This run uses the IHP SG13G2 PDK with a modified .lib file. The gates' delay, capacitance and power values were changed, so the results differ from those of the original IHP SG13G2. The other PDK files (.lef, .gds, wire RC) are unchanged.

==> config.mk <==
export PLATFORM = ihp-sg13g2
export DESIGN_NAME = traffic_phase_arbiter
export DESIGN_NICKNAME = d
export VERILOG_FILES = /design/src/rtl/traffic_phase_arbiter.sv
export SDC_FILE = /design/constraint.sdc
export NUM_CORES = 1
export LEC_CHECK = 0
export BUFFER_PORTS_ARGS = -buffer_cell sg13g2_buf_2
export CAP_MARGIN = 20
export CELL_PAD_IN_SITES_DETAIL_PLACEMENT = 0
export CELL_PAD_IN_SITES_GLOBAL_PLACEMENT = 1
export CORE_MARGIN = 30
export CORE_UTILIZATION = 46
export CTS_CLUSTER_DIAMETER = 150
export DETAILED_ROUTE_END_ITERATION = 10
export LIB_FILES = /design/modified/sg13g2_stdcell_typ_1p20V_25C.lib
export PLACE_DENSITY_LB_ADDON = 0.1
export SKIP_CTS_REPAIR_TIMING = 1
export SLEW_MARGIN = 20
export SYNTH_ARGS = -nofsm -noshare
export SYNTH_HDL_FRONTEND = slang
export SYNTH_SLANG_ARGS = --single-unit
==> constraint.sdc <==
create_clock -name clk -period 2.4 [get_ports clk]
set_input_delay 0.48 -clock clk [delete_from_list [all_inputs] [get_ports clk]]
set_output_delay 0.48 -clock clk [all_outputs]
set_load 0.01 [all_outputs]
==> src/rtl/traffic_phase_arbiter.sv <==
// Four-way intersection phase scheduler: latched sensor demand, round-robin green,
// yellow + all-red clearance on every change, and emergency pre-emption.
module traffic_phase_arbiter #(
    parameter int GREEN_MIN = 8,
    parameter int GREEN_MAX = 20,
    parameter int YELLOW    = 3,
    parameter int ALLRED    = 1,
    parameter int CNT_W     = 8
) (
    input  logic       clk,
    input  logic       rst,
    input  logic [3:0] req,
    input  logic       emerg_valid,
    input  logic [1:0] emerg_road,
    output logic [2:0] A,
    output logic [2:0] B,
    output logic [2:0] C,
    output logic [2:0] D,
    output logic [1:0] cur_road,
    output logic       green_valid
);

    typedef enum logic [1:0] {
        S_IDLE,
        S_GREEN,
        S_YELLOW,
        S_ALL_RED
    } state_t;

    localparam logic [CNT_W-1:0] GMIN_LAST = CNT_W'(GREEN_MIN - 1);
    localparam logic [CNT_W-1:0] GMAX_LAST = CNT_W'(GREEN_MAX - 1);
    localparam logic [CNT_W-1:0] YEL_LAST  = CNT_W'(YELLOW - 1);
    localparam logic [CNT_W-1:0] AR_LAST   = CNT_W'(ALLRED - 1);

    localparam logic [2:0] LAMP_RED    = 3'b100;
    localparam logic [2:0] LAMP_YELLOW = 3'b010;
    localparam logic [2:0] LAMP_GREEN  = 3'b001;

    state_t           state, state_next;
    logic [CNT_W-1:0] timer, timer_next;
    logic [1:0]       road_next;
    logic [3:0]       pend, pend_next;
    logic [1:0]       rr_ptr, rr_next;
    logic [3:0]       dem, other;
    logic [1:0]       scan_ptr;
    logic [2:0]       arb;
    logic             found;
    logic [1:0]       winner;
    logic [2:0]       lamp_next [4];

    // Returns {hit, index} of the first set bit scanning from ptr upward, modulo 4.
    function automatic logic [2:0] rr_pick(input logic [3:0] d, input logic [1:0] ptr);
        logic [2:0] res;
        logic [1:0] idx;
        res = 3'b000;
        for (int k = 3; k >= 0; k--) begin
            idx = ptr + 2'(k);
            if (d[idx]) begin
                res = {1'b1, idx};
            end
        end
        return res;
    endfunction

    assign dem   = pend | req;
    assign other = dem & ~(4'b0001 << cur_road);

    // Leaving all-red, the scan starts just past the road that was last served.
    assign scan_ptr = (state == S_ALL_RED) ? cur_road + 2'd1 : rr_ptr;
    assign arb      = rr_pick(dem, scan_ptr);
    assign found    = emerg_valid | arb[2];
    assign winner   = emerg_valid ? emerg_road : arb[1:0];

    always_comb begin
        state_next = state;
        timer_next = timer;
        road_next  = cur_road;
        rr_next    = rr_ptr;
        case (state)
            S_IDLE: begin
                if (found) begin
                    state_next = S_GREEN;
                    road_next  = winner;
                    timer_next = '0;
                end
            end
            S_GREEN: begin
                timer_next = (timer == GMAX_LAST) ? timer : timer + 1'b1;
                if (emerg_valid) begin
                    if (emerg_road != cur_road) begin
                        state_next = S_YELLOW;
                        timer_next = '0;
                    end
                end else if ((timer >= GMIN_LAST) && (other != 4'b0000) &&
                             (!req[cur_road] || (timer == GMAX_LAST))) begin
                    state_next = S_YELLOW;
                    timer_next = '0;
                end
            end
            S_YELLOW: begin
                if (timer == YEL_LAST) begin
                    state_next = S_ALL_RED;
                    timer_next = '0;
                end else begin
                    timer_next = timer + 1'b1;
                end
            end
            S_ALL_RED: begin
                if (timer == AR_LAST) begin
                    rr_next    = cur_road + 2'd1;
                    timer_next = '0;
                    if (found) begin
                        state_next = S_GREEN;
                        road_next  = winner;
                    end else begin
                        state_next = S_IDLE;
                    end
                end else begin
                    timer_next = timer + 1'b1;
                end
            end
            default: begin
                state_next = S_IDLE;
                timer_next = '0;
            end
        endcase
    end

    // A road's pending bit is held clear for every cycle it will be green; clear beats set.
    always_comb begin
        pend_next = pend | req;
        if (state_next == S_GREEN) begin
            pend_next = pend_next & ~(4'b0001 << road_next);
        end
    end

    always_comb begin
        for (int i = 0; i < 4; i++) begin
            lamp_next[i] = LAMP_RED;
            if (road_next == 2'(i)) begin
                if (state_next == S_GREEN) begin
                    lamp_next[i] = LAMP_GREEN;
                end else if (state_next == S_YELLOW) begin
                    lamp_next[i] = LAMP_YELLOW;
                end
            end
        end
    end

    always_ff @(posedge clk) begin
        if (rst) begin
            state       <= S_IDLE;
            timer       <= '0;
            cur_road    <= 2'd0;
            pend        <= 4'b0000;
            rr_ptr      <= 2'd0;
            A           <= LAMP_RED;
            B           <= LAMP_RED;
            C           <= LAMP_RED;
            D           <= LAMP_RED;
            green_valid <= 1'b0;
        end else begin
            state       <= state_next;
            timer       <= timer_next;
            cur_road    <= road_next;
            pend        <= pend_next;
            rr_ptr      <= rr_next;
            A           <= lamp_next[0];
            B           <= lamp_next[1];
            C           <= lamp_next[2];
            D           <= lamp_next[3];
            green_valid <= (state_next == S_GREEN);
        end
    end

endmodule

==> ihp-sg13g2_excerpts/config.mk <==
# Some lines of ihp-sg13g2/config.mk
# The design's config.mk overrides what is set with ?=.
export DONT_USE_CELLS += \
sg13g2_lgcp_1 \
sg13g2_sighold \
sg13g2_slgcp_1 \
sg13g2_dfrbp_2
export IO_PLACER_V ?= Metal2
export IO_PLACER_H ?= Metal3
export CORE_MARGIN ?= 17.5
export PLACE_DENSITY ?= 0.65
export MIN_ROUTING_LAYER    ?= Metal2
export MAX_ROUTING_LAYER    ?= Metal5
==> ihp-sg13g2_excerpts/tech.lef <==
# Some lines of ihp-sg13g2/lef/sg13g2_tech.lef
LAYER Metal1
  TYPE ROUTING ;
  DIRECTION HORIZONTAL ;
  PITCH 0.42 ;
  WIDTH 0.16 ;
END Metal1
LAYER Metal2
  TYPE ROUTING ;
  DIRECTION VERTICAL ;
  PITCH 0.48 ;
  WIDTH 0.20 ;
END Metal2
LAYER Metal3
  TYPE ROUTING ;
  DIRECTION HORIZONTAL ;
  PITCH 0.42 ;
  WIDTH 0.20 ;
END Metal3
LAYER Metal4
  TYPE ROUTING ;
  DIRECTION VERTICAL ;
  PITCH 0.48 ;
  WIDTH 0.20 ;
END Metal4
LAYER Metal5
  TYPE ROUTING ;
  DIRECTION HORIZONTAL ;
  PITCH 0.42 ;
  WIDTH 0.20 ;
END Metal5
# Some lines of ihp-sg13g2/lef/sg13g2_stdcell.lef
SITE CoreSite
  CLASS CORE ;
  SIZE 0.48 BY 3.78 ;
END CoreSite
==> ihp-sg13g2_excerpts/setRC.tcl <==
# Some lines of ihp-sg13g2/setRC.tcl
# Resistance in kohm and capacitance in pF, per um of wire. Final timing uses extracted values instead.
set_layer_rc -layer Metal2 -resistance 2.53519E-03 -capacitance 1.69121E-04
set_layer_rc -layer Metal3 -resistance 1.54329E-03 -capacitance 1.82832E-04
set_layer_rc -layer Metal4 -resistance 6.31424E-04 -capacitance 1.66454E-04
set_layer_rc -layer Metal5 -resistance 6.84051E-04 -capacitance 8.57431E-05
set_wire_rc -signal -resistance 2.07259E-03 -capacitance 1.73072E-04
set_wire_rc -clock -resistance 2.48603E-03 -capacitance 1.44812E-04
==> ihp-sg13g2_excerpts/modified/cells.lib <==
/* modified .lib: these are not the original PDK's values */
/* An excerpt, not the whole library; the values are the modified ones that the flow read. Cells:
   for some kinds of gate, the type with the most instances after synthesis of the first run. Some
   cells of the worst setup path after layout of the first run are included. Delay tables are given
   for some arcs of that path, cut to the rows and columns near its slews and loads. Of an arc's
   conditions, only those that set its delay on the path are kept. The other tables are samples, cut
   to their first index points. Everything else is left out. */
/* /design/modified/sg13g2_stdcell_typ_1p20V_25C.lib (modified) */
library (sg13g2_stdcell_typ_1p20V_25C) {
  delay_model : table_lookup;
  capacitive_load_unit (1,pf);
  leakage_power_unit : "1pW";
  time_unit : "1ns";
  voltage_unit : "1V";
  input_threshold_pct_fall : 50;
  input_threshold_pct_rise : 50;
  nom_voltage : 1.2;
  output_threshold_pct_fall : 50;
  output_threshold_pct_rise : 50;
  slew_lower_threshold_pct_fall : 20;
  slew_lower_threshold_pct_rise : 20;
  slew_upper_threshold_pct_fall : 80;
  slew_upper_threshold_pct_rise : 80;
  power_lut_template (POWER_7x7ds1) {
    variable_1 : input_transition_time;
    variable_2 : total_output_net_capacitance;
  }
  lu_table_template (TIMING_DELAY_7x7ds1) {
    variable_1 : input_net_transition;
    variable_2 : total_output_net_capacitance;
  }
  power_lut_template (passive_POWER_7x1ds1) {
    variable_1 : input_transition_time;
  }
  cell (sg13g2_a21o_1) {
    area : 12.7008;
    pin (X) {
      direction : "output";
      function : "((A1*A2)+B1)";
      timing () {
        related_pin : "A1";
        timing_sense : positive_unate;
        timing_type : combinational;
        when : "!B1";
        cell_fall (TIMING_DELAY_7x7ds1) {
          index_1 ("0.0966, 0.174, 0.3294, 0.6408");
          index_2 ("0.001, 0.0234, 0.039");
          values ( \
            "0.159707, 0.243961, 0.290971", \
            "0.186024, 0.272586, 0.319953", \
            "0.224343, 0.315697, 0.363672", \
            "0.274073, 0.375132, 0.424602" \
          );
        }
      }
    }
    pin (A1) {
      direction : "input";
      capacitance : 0.00339697;
      rise_capacitance : 0.00338748;
      fall_capacitance : 0.00340649;
    }
    pin (A2) {
      direction : "input";
      capacitance : 0.00350918;
      rise_capacitance : 0.00356424;
      fall_capacitance : 0.0034541;
    }
    pin (B1) {
      direction : "input";
      capacitance : 0.00328954;
      rise_capacitance : 0.00336995;
      fall_capacitance : 0.00320914;
    }
  }
  cell (sg13g2_a21oi_1) {
    area : 9.072;
    cell_leakage_power : 167.136;
    pin (Y) {
      direction : "output";
      function : "!((A1*A2)+B1)";
      timing () {
        related_pin : "A1";
        timing_sense : negative_unate;
        timing_type : combinational;
        cell_rise (TIMING_DELAY_7x7ds1) {
          index_1 ("0.0186, 0.0966, 0.174");
          index_2 ("0.001, 0.0234, 0.039");
          values ( \
            "0.0614524, 0.234101, 0.352044", \
            "0.0951686, 0.276622, 0.395121", \
            "0.113625, 0.312372, 0.432379" \
          );
        }
      }
    }
    pin (A1) {
      direction : "input";
      capacitance : 0.0037674;
      rise_capacitance : 0.0037324;
      fall_capacitance : 0.0038024;
    }
    pin (A2) {
      direction : "input";
      capacitance : 0.00381186;
      rise_capacitance : 0.00386977;
      fall_capacitance : 0.00375395;
    }
    pin (B1) {
      direction : "input";
      capacitance : 0.00359786;
      rise_capacitance : 0.003686;
      fall_capacitance : 0.00350974;
    }
  }
  cell (sg13g2_a221oi_1) {
    area : 14.5152;
    pin (Y) {
      direction : "output";
      function : "!((A1*A2)+(B1*B2)+C1)";
      timing () {
        related_pin : "A2";
        timing_sense : negative_unate;
        timing_type : combinational;
        when : "(A1 * B1 * !B2 * !C1)";
        cell_rise (TIMING_DELAY_7x7ds1) {
          index_1 ("0.0966, 0.174");
          index_2 ("0.001, 0.0234");
          values ( \
            "0.195043, 0.458242", \
            "0.221979, 0.488921" \
          );
        }
      }
    }
    pin (A1) {
      direction : "input";
      capacitance : 0.00370819;
      rise_capacitance : 0.00367656;
      fall_capacitance : 0.00373981;
    }
    pin (A2) {
      direction : "input";
      capacitance : 0.00375309;
      rise_capacitance : 0.00381345;
      fall_capacitance : 0.00369274;
    }
    pin (B1) {
      direction : "input";
      capacitance : 0.00365566;
      rise_capacitance : 0.00364526;
      fall_capacitance : 0.00366606;
    }
    pin (B2) {
      direction : "input";
      capacitance : 0.00377574;
      rise_capacitance : 0.00385656;
      fall_capacitance : 0.00369493;
    }
    pin (C1) {
      direction : "input";
      capacitance : 0.00356988;
      rise_capacitance : 0.00366671;
      fall_capacitance : 0.00347304;
    }
  }
  cell (sg13g2_and2_1) {
    area : 9.072;
    cell_leakage_power : 200.911;
    pin (X) {
      direction : "output";
      function : "(A*B)";
      timing () {
        related_pin : "A";
        timing_sense : positive_unate;
        timing_type : combinational;
        cell_rise (TIMING_DELAY_7x7ds1) {
          index_1 ("0.0186, 0.0966");
          index_2 ("0.001, 0.0234");
          values ( \
            "0.0954684, 0.194518", \
            "0.141822, 0.242273" \
          );
        }
      }
    }
    pin (A) {
      direction : "input";
      capacitance : 0.00269511;
      rise_capacitance : 0.00269703;
      fall_capacitance : 0.00269318;
    }
    pin (B) {
      direction : "input";
      capacitance : 0.00268829;
      rise_capacitance : 0.00274487;
      fall_capacitance : 0.0026317;
    }
  }
  cell (sg13g2_buf_1) {
    area : 7.2576;
    cell_leakage_power : 222.84;
    pin (X) {
      direction : "output";
      function : "A";
      timing () {
        related_pin : "A";
        timing_sense : positive_unate;
        timing_type : combinational;
        cell_rise (TIMING_DELAY_7x7ds1) {
          index_1 ("0.174, 0.3294");
          index_2 ("0.001, 0.0234");
          values ( \
            "0.0840683, 0.138331", \
            "0.107655, 0.16419" \
          );
        }
      }
    }
    pin (A) {
      direction : "input";
      capacitance : 0.00217285;
      rise_capacitance : 0.00220102;
      fall_capacitance : 0.00214469;
    }
  }
  cell (sg13g2_dfrbpq_1) {
    area : 48.9888;
    cell_leakage_power : 1230.34;
    pin (Q) {
      direction : "output";
      function : "IQ";
      timing () {
        related_pin : "CLK";
        timing_sense : non_unate;
        timing_type : rising_edge;
        cell_fall (TIMING_DELAY_7x7ds1) {
          index_1 ("0.0186, 0.0966");
          index_2 ("0.0234, 0.039");
          values ( \
            "0.278127, 0.324162", \
            "0.328314, 0.374532" \
          );
        }
      }
    }
    pin (CLK) {
      direction : "input";
      capacitance : 0.00362828;
      rise_capacitance : 0.00388985;
      fall_capacitance : 0.00332312;
      internal_power () {
        rise_power (passive_POWER_7x1ds1) {
          index_1 ("0.0186, 0.0966, 0.174");
          values ( \
            "0.00806416, 0.00778216, 0.00780144" \
          );
        }
      }
    }
    pin (D) {
      direction : "input";
      capacitance : 0.0018597;
      rise_capacitance : 0.00184648;
      fall_capacitance : 0.00187293;
    }
    pin (RESET_B) {
      direction : "input";
      capacitance : 0.00666352;
      rise_capacitance : 0.00667653;
      fall_capacitance : 0.00665268;
    }
    ff (IQ,IQN) {
      clear : "RESET_B'";
      clocked_on : "CLK";
      next_state : "D";
    }
  }
  cell (sg13g2_inv_1) {
    area : 5.4432;
    cell_leakage_power : 74.3438;
    pin (Y) {
      direction : "output";
      function : "!(A)";
      timing () {
        related_pin : "A";
        timing_sense : negative_unate;
        timing_type : combinational;
        cell_rise (TIMING_DELAY_7x7ds1) {
          index_1 ("0.0186, 0.0966, 0.174");
          index_2 ("0.001, 0.0234");
          values ( \
            "0.0322866, 0.133288", \
            "0.0625384, 0.199985", \
            "0.0776511, 0.252817" \
          );
        }
      }
    }
    pin (A) {
      direction : "input";
      capacitance : 0.00275275;
      rise_capacitance : 0.00280243;
      fall_capacitance : 0.00270308;
    }
  }
  cell (sg13g2_mux2_1) {
    area : 18.144;
    cell_leakage_power : 440.947;
    pin (X) {
      direction : "output";
      function : "(!S*A0)+(S*A1)";
      timing () {
        related_pin : "A0";
        timing_sense : positive_unate;
        timing_type : combinational;
        cell_rise (TIMING_DELAY_7x7ds1) {
          index_1 ("0.0186, 0.0966, 0.174");
          index_2 ("0.001, 0.0234, 0.039");
          values ( \
            "0.113533, 0.215019, 0.278809", \
            "0.164568, 0.266532, 0.330461", \
            "0.199297, 0.302544, 0.366679" \
          );
        }
      }
    }
    pin (A0) {
      direction : "input";
      capacitance : 0.00316983;
      rise_capacitance : 0.00321823;
      fall_capacitance : 0.00312141;
    }
    pin (A1) {
      direction : "input";
      capacitance : 0.00328846;
      rise_capacitance : 0.00333667;
      fall_capacitance : 0.00324024;
    }
    pin (S) {
      direction : "input";
      capacitance : 0.00575735;
      rise_capacitance : 0.00581011;
      fall_capacitance : 0.00570459;
    }
  }
  cell (sg13g2_nand2_1) {
    area : 7.2576;
    cell_leakage_power : 103.994;
    pin (Y) {
      direction : "output";
      function : "!(A*B)";
    }
    pin (A) {
      direction : "input";
      capacitance : 0.00297251;
      rise_capacitance : 0.00301547;
      fall_capacitance : 0.00292955;
    }
    pin (B) {
      direction : "input";
      capacitance : 0.00306746;
      rise_capacitance : 0.00318891;
      fall_capacitance : 0.00294601;
    }
  }
  cell (sg13g2_nand4_1) {
    area : 10.8864;
    pin (Y) {
      direction : "output";
      function : "!(A*B*C*D)";
      timing () {
        related_pin : "C";
        timing_sense : negative_unate;
        timing_type : combinational;
        cell_fall (TIMING_DELAY_7x7ds1) {
          index_1 ("0.0186, 0.0966");
          index_2 ("0.001, 0.0234");
          values ( \
            "0.0791897, 0.257114", \
            "0.10484, 0.287102" \
          );
        }
      }
    }
    pin (A) {
      direction : "input";
      capacitance : 0.00295716;
      rise_capacitance : 0.00298954;
      fall_capacitance : 0.00292477;
    }
    pin (B) {
      direction : "input";
      capacitance : 0.00310065;
      rise_capacitance : 0.00320019;
      fall_capacitance : 0.0030011;
    }
    pin (C) {
      direction : "input";
      capacitance : 0.00311994;
      rise_capacitance : 0.00323257;
      fall_capacitance : 0.00300731;
    }
    pin (D) {
      direction : "input";
      capacitance : 0.00308932;
      rise_capacitance : 0.00321491;
      fall_capacitance : 0.00296374;
    }
  }
  cell (sg13g2_nor2_1) {
    area : 7.2576;
    cell_leakage_power : 169.993;
    pin (Y) {
      direction : "output";
      function : "!(A+B)";
      internal_power () {
        related_pin : "B";
        rise_power (POWER_7x7ds1) {
          index_1 ("0.0186, 0.0966, 0.174");
          index_2 ("0.001, 0.0234, 0.039");
          values ( \
            "0.00173909, 0.00206437, 0.00206633", \
            "0.00167415, 0.00186717, 0.00189482", \
            "0.00179412, 0.00184995, 0.00186477" \
          );
        }
      }
    }
    pin (A) {
      direction : "input";
      capacitance : 0.00407451;
      rise_capacitance : 0.00403632;
      fall_capacitance : 0.0041127;
    }
    pin (B) {
      direction : "input";
      capacitance : 0.00391154;
      rise_capacitance : 0.00401031;
      fall_capacitance : 0.00381276;
    }
  }
  cell (sg13g2_nor2b_2) {
    area : 12.7008;
    pin (Y) {
      direction : "output";
      function : "!(A+!B_N)";
      timing () {
        related_pin : "A";
        timing_sense : negative_unate;
        timing_type : combinational;
        cell_fall (TIMING_DELAY_7x7ds1) {
          index_1 ("0.174, 0.3294, 0.6408");
          index_2 ("0.001, 0.0468");
          values ( \
            "0.0746262, 0.237304", \
            "0.0934237, 0.315966", \
            "0.117678, 0.431563" \
          );
        }
      }
    }
    pin (A) {
      direction : "input";
      capacitance : 0.00760001;
      rise_capacitance : 0.00780949;
      fall_capacitance : 0.00739054;
    }
    pin (B_N) {
      direction : "input";
      capacitance : 0.00359183;
      rise_capacitance : 0.00365153;
      fall_capacitance : 0.00353213;
    }
  }
  cell (sg13g2_o21ai_1) {
    area : 9.072;
    cell_leakage_power : 292.538;
    pin (Y) {
      direction : "output";
      function : "!((A1+A2)*B1)";
      timing () {
        related_pin : "A1";
        timing_sense : negative_unate;
        timing_type : combinational;
        cell_rise (TIMING_DELAY_7x7ds1) {
          index_1 ("0.0186, 0.0966");
          index_2 ("0.001, 0.0234, 0.039");
          values ( \
            "0.0828835, 0.277297, 0.41042", \
            "0.118232, 0.31748, 0.450953" \
          );
        }
      }
      internal_power () {
        related_pin : "B1";
        rise_power (POWER_7x7ds1) {
          index_1 ("0.0186, 0.0966");
          index_2 ("0.001, 0.0234");
          values ( \
            "0.00177792, 0.00231708", \
            "0.00161691, 0.00206929" \
          );
        }
      }
    }
    pin (A1) {
      direction : "input";
      capacitance : 0.00374242;
      rise_capacitance : 0.00384524;
      fall_capacitance : 0.0036396;
    }
    pin (A2) {
      direction : "input";
      capacitance : 0.00370807;
      rise_capacitance : 0.00391557;
      fall_capacitance : 0.00350056;
    }
    pin (B1) {
      direction : "input";
      capacitance : 0.00356269;
      rise_capacitance : 0.00366258;
      fall_capacitance : 0.0034628;
    }
  }
  cell (sg13g2_or2_1) {
    area : 9.072;
    cell_leakage_power : 179.236;
    pin (X) {
      direction : "output";
      function : "(A+B)";
      timing () {
        related_pin : "A";
        timing_sense : positive_unate;
        timing_type : combinational;
        cell_rise (TIMING_DELAY_7x7ds1) {
          index_1 ("0.0186, 0.0966");
          index_2 ("0.001, 0.0234, 0.039");
          values ( \
            "0.0518574, 0.112554, 0.152512", \
            "0.086048, 0.147226, 0.187233" \
          );
        }
      }
    }
    pin (A) {
      direction : "input";
      capacitance : 0.00246875;
      rise_capacitance : 0.0024593;
      fall_capacitance : 0.00247819;
    }
    pin (B) {
      direction : "input";
      capacitance : 0.00229712;
      rise_capacitance : 0.00234896;
      fall_capacitance : 0.00224527;
    }
  }
  cell (sg13g2_tiehi) {
    area : 7.2576;
    cell_leakage_power : 146.907;
    pin (L_HI) {
      direction : "output";
      function : "1";
    }
  }
  cell (sg13g2_xor2_1) {
    area : 14.5152;
    cell_leakage_power : 238.414;
    pin (X) {
      direction : "output";
      function : "(A^B)";
      timing () {
        related_pin : "A";
        timing_sense : non_unate;
        timing_type : combinational;
        cell_rise (TIMING_DELAY_7x7ds1) {
          index_1 ("0.0186, 0.0966");
          index_2 ("0.001, 0.0234, 0.039");
          values ( \
            "0.0810422, 0.26312, 0.387826", \
            "0.120529, 0.308798, 0.433909" \
          );
        }
      }
    }
    pin (A) {
      direction : "input";
      capacitance : 0.00626234;
      rise_capacitance : 0.00633688;
      fall_capacitance : 0.0061878;
    }
    pin (B) {
      direction : "input";
      capacitance : 0.00559781;
      rise_capacitance : 0.00568628;
      fall_capacitance : 0.00550935;
    }
  }
}
# results with the modified .lib
* Cells and area after synthesis of the first run, for the excerpt's cell types
Instances and area:
- dfrbpq_1 | number 31, total area 1518.7 sq um
- nor2_1 | number 28, total area 203.2 sq um
- nand2_1 | number 22, total area 159.7 sq um
- o21ai_1 | number 20, total area 181.4 sq um
- a21oi_1 | number 14, total area 127.0 sq um
- inv_1 | number 13, total area 70.8 sq um
- nand4_1 | number 7, total area 76.2 sq um
- and2_1 | number 7, total area 63.5 sq um
- xor2_1 | number 4, total area 58.1 sq um
- or2_1 | number 4, total area 36.3 sq um
- a221oi_1 | number 3, total area 43.5 sq um
- buf_1 | number 3, total area 21.8 sq um
- mux2_1 | number 2, total area 36.3 sq um
- a21o_1 | number 2, total area 25.4 sq um
- nor2b_2 | number 1, total area 12.7 sq um
- tiehi | number 1, total area 7.3 sq um
- other types (20) | number 62, total area 740.0 sq um
- total | number 224, total area 3381.8 sq um

* Cell delays on the worst setup path of the routed design of the first run
With extracted wires. A load is pins plus wire; the timer also models wire resistance, so a delay can differ from the table's value at that load.
Launch: path type reg-to-reg, clock arrival at the launching flip-flop 0.1724 ns
Arc by arc:
- dfrbpq_1 | pins CLK->Q, edge in and out rise->fall, input wire delay 0.0000 ns, slew at the input 0.0307 ns, load 0.0296 pF, cell delay 0.3038 ns, output arrival 0.4762 ns
- nor4_2 | pins B->Y, edge in and out fall->rise, input wire delay 0.0006 ns, slew at the input 0.1280 ns, load 0.0073 pF, cell delay 0.2667 ns, output arrival 0.7435 ns
- buf_1 | pins A->X, edge in and out rise->rise, input wire delay 0.0001 ns, slew at the input 0.1910 ns, load 0.0233 pF, cell delay 0.1408 ns, output arrival 0.8844 ns
- nand4_1 | pins C->Y, edge in and out rise->fall, input wire delay 0.0002 ns, slew at the input 0.0828 ns, load 0.0093 pF, cell delay 0.1671 ns, output arrival 1.0517 ns
- a221oi_1 | pins A2->Y, edge in and out fall->rise, input wire delay 0.0002 ns, slew at the input 0.1449 ns, load 0.0168 pF, cell delay 0.3994 ns, output arrival 1.4513 ns
- nor2b_2 | pins A->Y, edge in and out rise->fall, input wire delay 0.0002 ns, slew at the input 0.3517 ns, load 0.0282 pF, cell delay 0.2308 ns, output arrival 1.6823 ns
- a21o_1 | pins A1->X, edge in and out fall->fall, input wire delay 0.0007 ns, slew at the input 0.1792 ns, load 0.0211 pF, cell delay 0.2648 ns, output arrival 1.9478 ns
- a21oi_1 | pins A1->Y, edge in and out fall->rise, input wire delay 0.0004 ns, slew at the input 0.1083 ns, load 0.0056 pF, cell delay 0.1360 ns, output arrival 2.0841 ns
End of the path: arrival 2.0842 ns, required time 2.3901 ns, path slack 0.3059 ns

# results with the modified .lib
==> flow_metrics.tcl, run 1 <==
set metrics [dict create \
    place_hpwl_um 5784 \
    antenna_found_initial 0 \
    die_w_um 145.7 \
    min_path_cells 2 \
    grt_max_degree 9 \
    drv_cap 0 \
    die-area_um2 21240 \
    worst-setup-path-type "flop to flop" \
    cp-start-kind "flop" \
    crit_path_top_delay_cell "a221oi_1" \
    start_util_pct 47.60 \
    hold_class "flop to flop" \
    synthFlopType "dfrbpq_1" \
    coreArea_um2 7105 \
    critPathLaunch "timer[3]" \
    pin_count 24 \
    r2r_slack_ps 310 \
    io_buffers 23 \
    cts_sinks 31 \
    reg2reg_from "timer[3]" \
    diodes 0 \
    seq_area_frac_synth_pct 44.91 \
    cts_buffers 9 \
    vias 1800 \
    place_inst 294 \
    drc 0 \
    grt_pass1_vias 1838 \
    p_per_area_nw_per_um2 256.4 \
    nNetsFinal 314 \
    fin_crit_sh_pct 87.25 \
    clock_skew_ps 7.239 \
    critPathCaptureType "flop" \
    drv_fanout 0 \
    setup-violations-final 0 \
    synth.distinct_cells 36 \
    switching_share_pct 29.59 \
    pwr-share-seq_pct 53.7 \
    hold_viol_final 0 \
    area_delta_synth_final_pct 19.04 \
    routed_wl_um 7154 \
    p_leak_uw 0.4920 \
    hp-start "timer[7]" \
    via_per_inst 5.921 \
    dr.first_iter.drc_count 90 \
    clock_latency_ps 180 \
    grt_overflow_total 0 \
    n_tap_cell 0 \
    intPower_uw 726.4 \
    htree_levels 3 \
    status "finished, final reports clean" \
    ant_nets 0 \
    holdPathEnd "timer[7]" \
    p_comb_share_pct 20.6 \
    worst_slew_pin_slew_ps 412.9 \
    grt_setup_unrepaired "no" \
    dp_slack_ps 218.8 \
    cp_num_buf_inv 1 \
    mostFrequentLayoutCells "dfrbpq_1 (31), tiehi (31), nor2_1 (28)" \
    crit_path_max_incr_delay_ps 400 \
    slew_headroom_pct 83.53 \
    clk_path_buf_depth 2 \
    drive_above_1_share_pct 12.83 \
    setup_tns_ps 0 \
    gp_congestion 0.4943 \
    gr-usage-all-layers_pct 4.775 \
    die_h_um 145.7 \
    cp.required_ps 2390 \
    synthCells 224 \
    yosys_warnings 1 \
    power_switching_uw 305.5 \
    avgSynthCellArea_um2 15.10 \
    core.rowCount 22 \
    grt_pass1_wl_um 11470 \
    wl_per_cell_um 23.53 \
    cts.clk_slew.worst_paths_ps 30 \
    clockPowerShare_pct 25.7 \
    cp_cell_sequence "nor4_2 -> buf_1 -> nand4_1 -> a221oi_1 -> nor2b_2 -> a21o_1 -> a21oi_1" \
    first_pass_iters 4 \
    synth-seq-cells 31 \
    ir_drop_mv 1.542 \
    setup_ws_ps 305.9 \
    drv_slew 0 \
    rr_worst_depth 7 \
    root_buffer "buf_4" \
    final_core_util_pct 56.67 \
    syn-cell-area_um2 3382 \
    nFillCells 421 \
    arrival_ps 2080 \
    crit_family "compound AO/OA/AOI/OAI gates" \
    path_max_fanout 6 \
    whs_ps 447.6 \
    r2r-end "pend[2]" \
    cts_tree "done" \
    fin_cells 304 \
    timing.fmax_mhz 477.5 \
    fin_crit_ps 2094 \
]
## cell type report
| type | instances | area [um^2] | share of cell area, % |
|---|---|---|---|
| repair buffers | 49 | 397.4 | 9.869 |
| inverters | 14 | 78.02 | 1.938 |
| flip-flops and latches | 31 | 1519 | 37.72 |
| clock buffers | 10 | 145.2 | 3.605 |
| tie cells | 31 | 225.0 | 5.588 |
| multi-input cells | 169 | 1662 | 41.28 |
## sequential cells by signal, summed over array words and instances (netlist names)
| signal | cells |
|---|---|
| D | 3 |
| cur_road | 2 |
| A | 3 |
| pend | 4 |
| B | 3 |
| state | 2 |
| C | 3 |
| green_valid | 1 |
| timer | 8 |
| rr_ptr | 2 |
## cell families after synthesis
logic type / Yosys count / synth area share, %
xor gates and xnor gates: 7 / 3.005
and+or+nand+nor: 112 / 30.10
other: 1 / 0.2146
DFF: 31 / 44.91
muxes: 3 / 2.200
buffers and inverters: 23 / 5.741
AOI/OAI and AO/OA: 47 / 13.83
## stage by stage
stage | total power [uW] | instance area, um^2
after floorplan | 706.6 | 3600
after global placement | 772.9 | 3881
after detailed placement | 771.5 | 3881
after CTS | 1040 | 4026
after global routing | 1083 | 4026
final | 1032 | 4026
## cell usage after synthesis (2+ instances only)
cell | n | share of area, %
or2_1 | 4 | 1.1
buf_2 | 2 | 0.54
nand2_1 | 22 | 4.7
nand2b_1 | 4 | 1.1
a221oi_1 | 3 | 1.3
mux2_1 | 2 | 1.1
a21oi_1 | 14 | 3.8
xor2_1 | 4 | 1.7
inv_1 | 13 | 2.1
buf_8 | 2 | 1.4
buf_4 | 2 | 0.86
nor2_1 | 28 | 6.0
nand3_1 | 14 | 3.8
nand4_1 | 7 | 2.3
or4_1 | 3 | 1.3
o21ai_1 | 20 | 5.4
a22oi_1 | 7 | 2.2
nor3_1 | 7 | 1.9
and4_1 | 2 | 0.86
and3_1 | 2 | 0.75
a21o_1 | 2 | 0.75
buf_1 | 3 | 0.64
dfrbpq_1 | 31 | 45
nor2b_1 | 2 | 0.54
nor4_1 | 4 | 1.3
nor4_2 | 2 | 1.3
and2_1 | 7 | 1.9
xnor2_1 | 3 | 1.3
## routing by layer
| layer | wire, um | global-route usage, % |
|---|---|---|
| Metal2 | 3963 | 12.38 |
| Metal3 | 3063 | 7.288 |
| Metal4 | 128 | 0 |
| Metal5 | 0 | 0 |
## worst max-delay path by stage
stage                           to  slack [ps]  cells after the start
after global placement        C[0]         250                      8
after CTS                  pend[2]         280                      7
final                      pend[2]         310                      7
after floorplan               C[1]         350                      6
after global routing       pend[2]         130                      7
after detailed placement  timer[5]         220                      9
## power by group through the flow
stage | Combinational [uW] | Clock [uW] | Sequential [uW]
after global placement | 213 | 0 | 560
final | 212 | 265 | 555
after floorplan | 145 | 0 | 562
after detailed placement | 211 | 0 | 560
after global routing | 238 | 288 | 557
after CTS | 213 | 271 | 555
## tightest hold or removal path, cell delays in order (launching register included)
cell and delay, ps:
dfrbpq_1 270, nand4_1 60, o21ai_1 60
No activity file was read; power rests on OpenSTA's default activity.
==> run 2: changes to the inputs <==
==> config.mk (replaced) <==
export PLATFORM = ihp-sg13g2
export DESIGN_NAME = traffic_phase_arbiter
export DESIGN_NICKNAME = d
export VERILOG_FILES = /design/src/rtl/traffic_phase_arbiter.sv
export SDC_FILE = /design/constraint.sdc
export NUM_CORES = 1
export LEC_CHECK = 0
export CAP_MARGIN = 20
export CORE_MARGIN = 30
export CORE_UTILIZATION = 55
export CTS_CLUSTER_DIAMETER = 150
export CTS_CLUSTER_SIZE = 7
export DETAILED_ROUTE_END_ITERATION = 10
export DONT_BUFFER_PORTS = 1
export LIB_FILES = /design/modified/sg13g2_stdcell_typ_1p20V_25C.lib
export PLACE_DENSITY = 0.73
export SKIP_CTS_REPAIR_TIMING = 1
export SLEW_MARGIN = 20
export SYNTH_ARGS = -nofsm -noshare
export SYNTH_HDL_FRONTEND = slang
export SYNTH_SLANG_ARGS = --single-unit
# results with the modified .lib
==> flow_metrics.tcl, run 2 (same netlist as run 1, synthesis figures left out) <==
set metrics [dict create \
    intPower_uw 713.5 \
    grt_pass1_wl_um 10160 \
    first_pass_iters 4 \
    grt_pass1_vias 1626 \
    area_delta_synth_final_pct 11.37 \
    drv_cap 0 \
    fin_crit_ps 2216 \
    crit_top_cell "and2_1" \
    status "finished, final reports clean" \
    setup-violations-final 0 \
    cts_tree "done" \
    hold_class "input pin to flop" \
    start_util_pct 57.53 \
    min_path_cells 1 \
    cts_buffers 9 \
    gp_congestion 0.4958 \
    clock_skew_ps 7.137 \
    clk_path_buf_depth 2 \
    switching_share_pct 28.80 \
    n_tap_cell 0 \
    crit_family "simple AND/OR/NAND/NOR gates" \
    p_comb_share_pct 17.9 \
    slew_headroom_pct 86.17 \
    die_w_um 138.4 \
    regMostFlops "timer" \
    largest_reg_flops 8 \
    vias 1660 \
    p_leak_uw 0.3376 \
    die_h_um 138.4 \
    cp_cell_sequence "and2_1 -> and4_1 -> o21ai_1 -> a22oi_1 -> and2_1 -> nand3_1 -> nor2_1" \
    root_buffer "buf_4" \
    wl_per_cell_um 23.62 \
    core.rowCount 20 \
    wl_metal3_um 3135 \
    timing.fmax_mhz 451.2 \
    cp_num_cells 7 \
    nNetsFinal 284 \
    pwr-share-seq_pct 56.4 \
    cts.clk_slew.worst_paths_ps 30 \
    ir_drop_mv 2.626 \
    grt_overflow_total 0 \
    drv_fanout 0 \
    hp-start "rst" \
    r2r_slack_ps 180 \
    cp.required_ps 2380 \
    drv_slew 0 \
    mostFrequentLayoutCells "dfrbpq_1 (31), tiehi (31), nor2_1 (28)" \
    p_per_area_nw_per_um2 266.2 \
    rr_worst_depth 7 \
    wl_metal2_um 3259 \
    crit_path_max_incr_delay_ps 350 \
    clockPowerShare_pct 25.6 \
    route.metal4.wl_um 77 \
    io_buffers 0 \
    grt_setup_unrepaired "no" \
    arrival_ps 2200 \
    reg.largest.list "timer: 8 flops, pend: 4 flops" \
    drc 0 \
    diodes 0 \
    via_per_inst 6.058 \
    cts_sinks 31 \
    clock_latency_ps 180 \
    holdPathEnd "green_valid" \
    dr.first_iter.drc_count 59 \
    routed_wl_um 6472 \
    fin_crit_sh_pct 92.35 \
    die-area_um2 19160 \
    setup_tns_ps 0 \
    power_switching_uw 288.8 \
    gr-usage-all-layers_pct 4.707 \
    place_hpwl_um 5213 \
    reg2reg_from "state[0]" \
    path_max_fanout 8 \
    ant_nets 0 \
    cp_num_buf_inv 0 \
    drive_above_1_share_pct 5.839 \
    cp-start-kind "flop" \
    htree_levels 3 \
    crit_path_top_delay_cell "dfrbpq_1" \
    pin_count 24 \
    critPathCaptureType "flop" \
    coreArea_um2 5879 \
    worst_slew_pin_slew_ps 346.8 \
    hold_viol_final 0 \
    dp_slack_ps 249.3 \
    grt_max_degree 11 \
    setup_ws_ps 183.6 \
    worst-setup-path-type "flop to flop" \
    r2r-end "A[0]" \
    antenna_found_initial 0 \
]
run 2: cell count changes in the layout (fill, tap and decap cells not counted), sizes merged:
cell and change:
buf -30
run 2: through the flow:
| stage | util, % | std cells | hold slack (ps) | power [uW] | instance area (um^2) |
|---|---|---|---|---|---|
| 5_1_grt | 64.07 | 274 | 374.2 | 1057 | 3767 |
| 3_3_place_gp | 61.60 | 264 | 425.8 | 746.8 | 3622 |
| 4_1_cts | 64.07 | 274 | 386.3 | 1013 | 3767 |
| 2_1_floorplan | - | 254 | 390.3 | 706.6 | 3600 |
| 6_report | 64.07 | 274 | 387.8 | 1003 | 3767 |
| 3_5_place_dp | 61.60 | 264 | 426.8 | 747.2 | 3622 |
run 2: final cells by class:
cell class | count | area, um^2
clock buffers | 10 | 145.2
fillers | 330 | 2112
inverters | 14 | 78.02
multi-input cells | 169 | 1662
flip-flops and latches | 31 | 1519
tie cells | 31 | 225.0
repair buffers | 19 | 137.9
run 2: routing by layer:
layer / global-route usage (%) / vias to the layer above / part of all wire, %
Metal5: 0 / - / 0
Metal3: 8.547 / 19 / 48
Metal4: 0 / 0 / 1.2
Metal2: 10.46 / 759 / 50
Metal1: - / 882 / -
run 2: how the worst max path moves through the flow:
stage,end,start
after global routing,A[0],state[1]
after detailed placement,A[0],state[0]
after global placement,B[1],cur_road[1]
after floorplan,C[1],timer[3]
after CTS,A[0],state[0]
final,A[0],state[0]
run 2: power groups by stage:
stage | Clock, uW | Sequential, uW | Combinational, uW
2_1_floorplan | 0 | 562 | 145
3_3_place_gp | 0 | 572 | 175
3_5_place_dp | 0 | 572 | 175
4_1_cts | 269 | 568 | 176
5_1_grt | 291 | 570 | 197
6_report | 257 | 566 | 180
==> run 3: changes to the inputs <==
--- a/config.mk
+++ b/config.mk
@@ -5,15 +5,16 @@
 export SDC_FILE = /design/constraint.sdc
 export NUM_CORES = 1
 export LEC_CHECK = 0
+export ABC_AREA = 1
 export CAP_MARGIN = 20
 export CORE_MARGIN = 30
-export CORE_UTILIZATION = 55
+export CORE_UTILIZATION = 50
 export CTS_CLUSTER_DIAMETER = 150
 export CTS_CLUSTER_SIZE = 7
 export DETAILED_ROUTE_END_ITERATION = 10
 export DONT_BUFFER_PORTS = 1
 export LIB_FILES = /design/modified/sg13g2_stdcell_typ_1p20V_25C.lib
-export PLACE_DENSITY = 0.73
+export PLACE_DENSITY = 0.67
 export SKIP_CTS_REPAIR_TIMING = 1
 export SLEW_MARGIN = 20
 export SYNTH_ARGS = -nofsm -noshare
# results with the modified .lib
==> flow_metrics.tcl, run 3 <==
set metrics [dict create \
    core.rowCount 22 \
    crit_path_max_incr_delay_ps 360 \
    pin_count 24 \
    p_leak_uw 0.4760 \
    antenna_found_initial 0 \
    cts.clk_slew.worst_paths_ps 30 \
    routed_wl_um 6466 \
    reg2reg_from "cur_road[0]" \
    whs_ps 492.6 \
    yosys_warnings 1 \
    drive_above_1_share_pct 14.58 \
    io_buffers 0 \
    regMostFlops "timer" \
    arrival_ps 2050 \
    synthCells 300 \
    fin_crit_ps 2038 \
    drv_fanout 0 \
    htree_levels 3 \
    synth_common_cells "nand2_1 (88), inv_1 (46), nand3_1 (37)" \
    wl_per_cell_um 18.85 \
    seq_area_frac_synth_pct 40.43 \
    rr_worst_depth 18 \
    via_per_inst 5.277 \
    cp-start-kind "flop" \
    setup-violations-final 0 \
    yosysMostFrequentCell "nand2_1" \
    grt_pass1_vias 1775 \
    clk_path_buf_depth 2 \
    hold_viol_final 0 \
    hold_class "flop to flop" \
    slew_headroom_pct 91.22 \
    drv_cap 0 \
    die_h_um 146.7 \
    gr-usage-all-layers_pct 4.310 \
    root_buffer "buf_4" \
    die_w_um 146.7 \
    grt_pass1_wl_um 10390 \
    setup_tns_ps 0 \
    synth_top_area_share_pct 40.43 \
    worst-setup-path-type "flop to flop" \
    place_hpwl_um 5353 \
    die-area_um2 21510 \
    avgSynthCellArea_um2 12.52 \
    vias 1810 \
    ant_nets 0 \
    status "finished, final reports clean" \
    area_delta_synth_final_pct 8.792 \
    path_max_fanout 8 \
    nNetsFinal 353 \
    drc 0 \
    grt_max_degree 9 \
    clock_skew_ps 2.704 \
    gp_congestion 0.4912 \
    critPathCaptureType "flop" \
    coreArea_um2 7185 \
    cts_buffers 9 \
    reg.largest.list "timer: 8 flops, pend: 4 flops" \
    grt_setup_unrepaired "no" \
    worst_slew_pin_slew_ps 220.3 \
    mostFrequentLayoutCells "nand2_1 (88), inv_1 (46), nand3_1 (37)" \
    timing.fmax_mhz 490.6 \
    min_path_cells 3 \
    cts_tree "done" \
    n_tap_cell 0 \
    layout_commonest_cell "nand2_1" \
    p_per_area_nw_per_um2 260.1 \
    drv_slew 0 \
    crit_path_top_delay_cell "dfrbpq_1" \
    yosysTopAreaCell "dfrbpq_1" \
    r2r-end "D[0]" \
    clock_latency_ps 170 \
    synthFlopType "dfrbpq_1" \
    ir_drop_mv 1.727 \
    dr.first_iter.drc_count 63 \
    synth.distinct_cells 24 \
    netlist_top_cells_area "dfrbpq_1 (40%), nand2_1 (17%), nand3_1 (8.9%)" \
    cp_cell_sequence "inv_2 -> nand3_1 -> nand2_1 -> nand2_1 -> nand2_2 -> nand2_2 -> and2_1 -> nand2_1 -> inv_1 -> nand2_1 -> nand3_1 -> nand2_2 -> nand2_2 -> buf_1 -> nand2_2 -> inv_2 -> nand2_1 -> inv_1" \
    syn-cell-area_um2 3756 \
    synth-seq-cells 31 \
    start_util_pct 52.27 \
    fin_crit_sh_pct 84.94 \
    cp.required_ps 2410 \
    largest_reg_flops 8 \
    diodes 0 \
    holdPathEnd "timer[6]" \
    hp-start "timer[6]" \
    cp_num_buf_inv 5 \
    r2r_slack_ps 360 \
    grt_overflow_total 0 \
    crit_family "simple AND/OR/NAND/NOR gates" \
    cts_sinks 31 \
    first_pass_iters 4 \
]
[run 3: worst max path at each step]
stage / startpoint / end / slack (ps) / cells after the start
2_1_floorplan: req[1] / C[1] / 670 / 11
3_3_place_gp: req[1] / B[2] / 340 / 12
3_5_place_dp: req[1] / B[2] / 350 / 12
4_1_cts: cur_road[0] / D[0] / 360 / 18
5_1_grt: cur_road[0] / D[0] / 140 / 18
6_report: cur_road[0] / D[0] / 360 / 18
[run 3: power breakdown]
| group | internal, uW | total [uW] | switching, uW |
|---|---|---|---|
| Sequential | 545 | 566 | 21.2 |
| Combinational | 69.5 | 243 | 174 |
| Clock | 119 | 253 | 134 |
| Total | 733 | 1060 | 329 |
[run 3: area by class of cell]
type	instances	area, um^2
fill	441	3099
multi-input combinational	206	1802
sequential	31	1519
inverter	59	352.0
tie	31	225.0
clock buffer	10	145.2
timing repair buffer	6	43.55
[run 3: cell families after synthesis]
family / after synthesis / share of synthesized area [%]
AND/OR/NAND/NOR: 192 / 43.96
buffers and inverters: 62 / 11.40
flip-flops: 31 / 40.43
AO/OA/AOI/OAI: 11 / 2.850
XOR/XNOR: 3 / 1.159
other: 1 / 0.1932
[run 3: tightest hold or removal path: cells and delay by family (launching register included)]
family        cells  cell delay (ps)
simple gates      2              140
buf+inv           1               50
flops             1              260
[run 3: metrics by stage]
stage                     utilization, %  cells  power, uW  cell area (um^2)  worst slack (ps)
after detailed placement           54.85    333      815.9              3941             352.3
after CTS                          56.87    343       1076              4086             360.9
after global placement             54.85    333      814.0              3941             344.9
final                              56.87    343       1063              4086             361.6
after global routing               56.87    343       1133              4086             141.9
after floorplan                        -    330      768.9              3974             667.6
[run 3: routing by layer]
layer | vias up | global-route usage, % | routed length [um]
Metal1 | 1000 | - | -
Metal2 | 786 | 10.32 | 3404
Metal3 | 24 | 7.243 | 2950
Metal4 | 0 | 0 | 111
Metal5 | - | 0 | 0
